File: config.mk
export PLATFORM = ihp-sg13g2
export DESIGN_NAME = pipeline_ctrl
export DESIGN_NICKNAME = d
export VERILOG_FILES = /design/src/rtl/pipeline_ctrl.sv
export SDC_FILE = /design/constraint.sdc
export NUM_CORES = 1
export LEC_CHECK = 0
export BUFFER_PORTS_ARGS = -buffer_cell sg13g2_buf_2
export CORE_MARGIN = 20
export CORE_UTILIZATION = 40
export CTS_CLUSTER_DIAMETER = 50
export DETAILED_ROUTE_END_ITERATION = 8
export HOLD_SLACK_MARGIN = 0.03
export MAX_ROUTING_LAYER = Metal4
export PLACE_DENSITY_LB_ADDON = 0.08
export SYNTH_ARGS = -nofsm -noshare
export SYNTH_HDL_FRONTEND = slang
export SYNTH_SLANG_ARGS = --single-unit
File: constraint.sdc
create_clock -name CLK -period 1.4 [get_ports CLK]
set_input_delay 0.14 -clock CLK [delete_from_list [all_inputs] [get_ports CLK]]
set_output_delay 0.14 -clock CLK [all_outputs]
set_load 0.02 [all_outputs]
File: src/rtl/pipeline_ctrl.sv
// pipeline_ctrl: per-stage hold/bubble/flush enables, occupancy shadow, halt drain FSM
// and saturating performance counters for an NSTAGES in-order pipeline.
module pipeline_ctrl #(
    parameter int NSTAGES = 5,
    parameter int CNT_W   = 32
) (
    input  logic               CLK,
    input  logic               nRST,
    input  logic [NSTAGES-1:0] stall_req,
    input  logic [NSTAGES-1:0] flush_req,
    input  logic               fetch_valid,
    input  logic               halt_req,
    input  logic               mem_busy,
    output logic [NSTAGES-1:0] en,
    output logic [NSTAGES-1:0] zero,
    output logic [NSTAGES-1:0] valid,
    output logic               halt,
    output logic [1:0]         state,
    output logic [CNT_W-1:0]   stall_cycles,
    output logic [CNT_W-1:0]   flush_count,
    output logic [CNT_W-1:0]   retired_count
);
    typedef enum logic [1:0] {RUN = 2'd0, DRAIN = 2'd1, HALTED = 2'd2} state_t;

    state_t             r_state, w_next;
    logic [NSTAGES-1:0] r_valid, w_hold, w_flushed, w_shift;
    logic               r_halt, w_run;
    logic [CNT_W-1:0]   r_stall, r_flush, r_ret;

    // nRST gates the enables so nothing loads while reset is held
    assign w_run   = nRST && (r_state == RUN);
    assign w_shift = {r_valid[NSTAGES-2:0], fetch_valid};

    always_comb begin
        w_hold                 = '0;
        w_flushed              = '0;
        w_hold[NSTAGES-1]      = stall_req[NSTAGES-1];
        for (int i = NSTAGES - 2; i >= 0; i--) begin
            w_hold[i]    = w_hold[i+1] | stall_req[i];
            w_flushed[i] = w_flushed[i+1] | flush_req[i+1];
        end
    end

    always_comb begin
        en      = '0;
        zero    = '0;
        zero[0] = w_run && (w_flushed[0] || !fetch_valid);
        for (int i = 0; i < NSTAGES; i++)
            en[i] = w_run && (!w_hold[i] || w_flushed[i]);
        for (int i = 1; i < NSTAGES; i++)
            zero[i] = w_run && (w_flushed[i] || (w_hold[i-1] && !w_hold[i]));
    end

    always_comb begin
        w_next = r_state;
        if (r_state == RUN && halt_req)
            w_next = DRAIN;
        else if (r_state == DRAIN && !mem_busy)
            w_next = HALTED;
    end

    always_ff @(posedge CLK or negedge nRST) begin
        if (!nRST) begin
            r_state <= RUN;
            r_valid <= '0;
            r_halt  <= 1'b0;
            r_stall <= '0;
            r_flush <= '0;
            r_ret   <= '0;
        end else begin
            r_state <= w_next;
            r_halt  <= r_halt || (w_next == HALTED);
            for (int i = 0; i < NSTAGES; i++)
                if (en[i])
                    r_valid[i] <= zero[i] ? 1'b0 : w_shift[i];
            if (r_state == RUN) begin
                if (|stall_req && !(&r_stall))
                    r_stall <= r_stall + CNT_W'(1);
                if (|flush_req && !(&r_flush))
                    r_flush <= r_flush + CNT_W'(1);
                if (en[NSTAGES-1] && r_valid[NSTAGES-1] && !(&r_ret))
                    r_ret <= r_ret + CNT_W'(1);
            end
        end
    end

    assign valid         = r_valid;
    assign halt          = r_halt;
    assign state         = r_state;
    assign stall_cycles  = r_stall;
    assign flush_count   = r_flush;
    assign retired_count = r_ret;
endmodule

Yosys cells after proc, flatten, opt, wreduce, memory -nomap -nowiden:

Index checks and enable logic that the tools add are counted.

* add/sub/neg operators: 3
* multiply operators: 0
* divide/modulo/power cells: 0
* $lt $le $gt $ge: 0
* equality and inequality tests: 2
* shifts and indexed selects: 0
* mux-type cells: 7
* bitwise operators: 7
* reduce and logical (&&, ||, !) cells: 49

Operators with widths (number)
* 32-bit by 1-bit adder with 32-bit output (second input constant): 3
* 32-bit AND reduction: 3
* 1-bit logical AND: 21
* 1-bit logical NOT: 10
* 5-bit OR reduction: 2
* 1-bit logical OR: 9
* 1-bit OR: 7
* 2-bit AND reduction: 3
* 1-bit two-way mux: 5
* 2-bit two-way mux: 2
* 2-bit by 1-bit == test with 1-bit output (second input constant): 1
* 2-bit == test (second input constant): 1
* 2-bit logical NOT: 1

* bits in registers: 104
* latch bits: 0
* bits in writable memories: 0
* memory bits (read-only): 0
* input port bits: 15
* output and inout port bits: 114
* logic and storage cells: 78
* memories: 0

Logic depth before layout (Yosys ltp):

* depth after elaboration: 8
* mapped depth: 8
* gate-level depth less buffers: 5

Worst setup path before layout:

OpenSTA, ideal clock, no wires.

* path type: register to register
* start: reg r_stall[0] (netlist: stall_cycles[0])
* end: reg r_stall[21] (netlist: stall_cycles[21])
* library setup time: 0.125 ns
* data arrival time: 1.274 ns
* required time: 1.275 ns
* path slack: 0.001 ns
* cell stages (with the launch flop): 6
* buffers on the path: 0
* period minus slack after synthesis: 1.399 ns
* path through: dfrbpq_1 > nand4_1 > or4_1 > nor4_2 > nand4_1 > xnor2_1

* word-level cells in the longest chain between the ends: 4
* elaborated cells between the ends (all ways): 5
* classes of those cells: 1 x add/sub; 4 x reduce/logical

Ends and longest elaborated chain
* start, declared: RTL line 28 `logic [CNT_W-1:0] r_stall, r_flush, r_ret;`
* start signal, assigned: RTL line 78 `r_stall <= r_stall + CNT_W'(1);`
* branches (longest 4 deep; another with 32-bit by 1-bit adder with 32-bit output)

Parallel ways; which one is timed is not known.
A chain may end at the register's enable or synchronous reset.

Final worst setup path:

* start: reg r_stall[9] (netlist: stall_cycles[9])
* end: reg r_stall[26] (netlist: stall_cycles[26])

The elaborated chain is that of the path after synthesis.

==> results.py <==
metrics = {
    "critical_path": {
        "worstSetupPathType": "flip-flop to flip-flop",
        "startpoint_type": "flip-flop",
        "crit_required_ns": 1.58,
        "cp_max_fo": 8,
        "endpoint_kind": "flip-flop",
        "cp.arrival_ns": 1.52,
    },
    "cells_and_area": {
        "drive_above_1_share": 0.245,
        "layout.nets": 735,
        "fill_cells": 1280,
        "final_core_util": 0.529,
        "diodes": 0,
        "area_growth_pct": 27.7,
    },
    "yosys": {
        "syn_area_per_cell_sq_um": 18.3,
        "yosysSeqAreaShare": 0.550,
        "ys_ff_latch": 104,
        "synth_area_sq_mm": 0.00926,
        "synth_cell_types": 29,
        "synth-main-ff-cell": "dfrbpq_1",
        "syn_nets": 520,
        "yosys_warnings": 1,
        "netlist_instances": 505,
    },
    "placement": {
        "place_congestion": 0.660,
        "place_hpwl_microns": 16100,
        "port_buffers": 128,
    },
    "clocking": {
        "htreeDepth": 4,
        "clk_pin_slew_ns": 0.03,
        "insertion_delay_ns": 0.30,
        "numCtsBuffers": 17,
        "root_buffer": "buf_8",
        "cts_tree": "done",
        "cts_max_path_buffers": 2,
        "cts.sinks": 104,
    },
    "floorplan": {
        "ioPinCount": 129,
        "core_sq_mm": 0.0224,
        "nWellTaps": 0,
        "die_h_microns": 192,
        "fp-row-count": 39,
        "die_area_sq_mm": 0.0369,
        "start_util": 0.414,
        "die_x_microns": 192,
    },
    "drt": {
        "num_vias": 4243,
        "finalWirelength_microns": 20000,
        "firstDrtPassIters": 4,
        "drcViolationCount": 0,
        "wl_per_cell_microns": 27.5,
        "drtIter0Drc": 247,
        "ant_nets": 0,
        "vias_per_cell": 5.84,
    },
    "global_routing": {
        "use_metal3": 0.115,
        "grt_pass1_wl_microns": 30500,
        "grt.busiest_layer": "Metal2",
        "grt_pass1_vias": 4467,
        "grt-ovfl-total": 0,
        "grtUsagemetal2": 0.187,
        "grt_start_max_net_pins": 17,
        "gr-usage-all-layers": 0.102,
        "grtUsagemetal4": 0,
        "antenna_found_initial": 0,
    },
    "pwr": {
        "internal_power_mw": 6.11,
        "power.density_mw_per_mm2": 622,
        "switchingPower_mw": 1.24,
        "p_comb_frac": 0.071,
        "power.total_mw": 7.36,
        "peakVddDrop_mv": 11.4,
        "p_leak_nw": 723,
        "seq_power_share": 0.577,
        "swShare": 0.169,
        "clockPowerShare": 0.352,
    },
    "run_status": {
        "violations": "max-fanout violations",
        "status": "finished, violations left",
    },
    "sta": {
        "slew_viol_final": 0,
        "setup_viol": 0,
        "post-route-period-util": 0.957,
        "tightestPinTransition_ns": 0.310,
        "clock.fmax_mhz": 746,
        "slew_headroom": 0.877,
        "hold_violations": 0,
        "drv_fanout": 1,
        "fin_skew_ns": 0.00493,
        "fin_crit_ns": 1.34,
    },
    "worst_hold_path": {
        "hold_class": "primary input to flip-flop",
    },
    "run": {
        "maxCapViolCount": 0,
    },
}
## stage by stage
stage	area [sq um]	setup WS (ns)	setup TNS, ns	std cells	hold WS, ns
2_1_floorplan	9260	0.00124	0	505	0.237
4_1_cts	11700	0.0115	0	714	0.0433
6_report	11800	0.0596	0	726	0.0620
5_1_grt	11800	-0.0235	-0.0703	726	0.0527
3_5_place_dp	10800	0.0283	0	687	0.283
3_3_place_gp	10800	0.0412	0	687	0.283
## layout make-up
cell class,instances,area (sq um),area share
repair buffers,215,1840,0.155
flip-flops and latches,104,5090,0.431
inverters,28,152,0.0129
clock inverters,8,43.5,0.00368
clock buffers,17,749,0.0634
multi-input cells,354,3950,0.334
## sequential cells by signal (all words and copies together), names as in the netlist
register       count
stall_cycles      32
valid              5
flush_count       32
retired_count     32
halt               1
state              2
## power groups by stage
stage	logic, mW	clock network (mW)	registers, mW
final	0.521	2.59	4.24
after global routing	0.578	2.76	4.25
after CTS	0.533	2.65	4.24
after detailed placement	0.511	0	4.28
after global placement	0.512	0	4.27
after floorplan	0.107	0	4.39
## worst max-delay path, stage by stage, from the launching register on
cell and delay (ns):
dfrbpq_1 0.18, nand4_1 0.21, buf_1 0.14, nor4_2 0.13
and4_2 0.27, nand4_1 0.17, xnor2_1 0.13
## layer usage
metal / wire length (microns) / share of wire
Metal5: 0 / 0
Metal3: 8700 / 0.44
Metal2: 11100 / 0.55
Metal4: 211 / 0.011
## cell usage after synthesis (5+ instances only)
library cell  count  area [sq um]
and4_1           15           218
nor2b_1           5          45.4
and2_1           17           154
xor2_1           15           218
nand2_1          32           232
o21ai_1          12           109
inv_1            28           152
nor2_1           29           210
mux2_1            6           109
nand4_1          37           403
dfrbpq_1        104          5090
nand3_1          37           336
nor4_1           11           120
buf_1            15           109
nor3_1           24           218
a21oi_1          23           209
nor4_2            5           109
and3_1            7          88.9
xnor2_1          58           842
## worst paths after layout
kind,startpoint,to,slack (ns),cells past startpoint
max,stall_cycles[9],stall_cycles[26],0.06,6
min,mem_busy,state[1],0.06,3
max reg2reg,stall_cycles[9],stall_cycles[26],0.06,6
min reg2reg,stall_cycles[25],stall_cycles[25],0.29,1
max in group asynchronous,nRST,stall_cycles[25],0.59,4
min in group asynchronous,nRST,retired_count[4],0.26,2
## cell usage in the layout (no fill, tap or decap)
| cell type | synthesis | routed |
|---|---|---|
| a21o_1 | 3 | 3 |
| a21oi_1 | 23 | 21 |
| a21oi_2 | 0 | 2 |
| and2_1 | 17 | 17 |
| and3_1 | 7 | 7 |
| and4_1 | 15 | 12 |
| and4_2 | 0 | 3 |
| buf_1 | 15 | 76 |
| buf_16 | 0 | 16 |
| buf_2 | 4 | 135 |
| buf_4 | 0 | 2 |
| buf_8 | 0 | 1 |
| dfrbpq_1 | 104 | 104 |
| dlygate4sd3_1 | 0 | 2 |
| inv_1 | 28 | 36 |
| mux2_1 | 6 | 6 |
| nand2_1 | 32 | 31 |
| nand2_2 | 0 | 1 |
| nand2b_1 | 4 | 4 |
| nand3_1 | 37 | 37 |
| nand3b_1 | 2 | 2 |
| nand4_1 | 37 | 37 |
| nor2_1 | 29 | 27 |
| nor2_2 | 1 | 3 |
| nor2b_1 | 5 | 3 |
| nor2b_2 | 0 | 2 |
| nor3_1 | 24 | 22 |
| nor3_2 | 1 | 3 |
| nor4_1 | 11 | 8 |
| nor4_2 | 5 | 8 |
| o21ai_1 | 12 | 12 |
| or2_1 | 4 | 3 |
| or2_2 | 0 | 1 |
| or3_1 | 3 | 3 |
| or4_1 | 2 | 2 |
| or4_2 | 1 | 1 |
| xnor2_1 | 58 | 58 |
| xor2_1 | 15 | 15 |
## cell families after synthesis
| logic type | share of synthesized area |
|---|---|
| flops | 0.550 |
| xor+xnor | 0.114 |
| buf+inv | 0.0321 |
| compound gates | 0.0384 |
| mux | 0.0118 |
| simple gates | 0.253 |
## repair_timing
item / 4_1_cts / 5_1_grt
pin swaps: 0 / 10
cloned: 0 / 0
setup buffers: 0 / 12
endpoints found under the setup margin: 5 / 59
endpoints found under the hold margin: 1 / 0
hold buffers: 2 / 0
gates resized for setup: 4 / 17
Power figures use the tool's default switching activity.
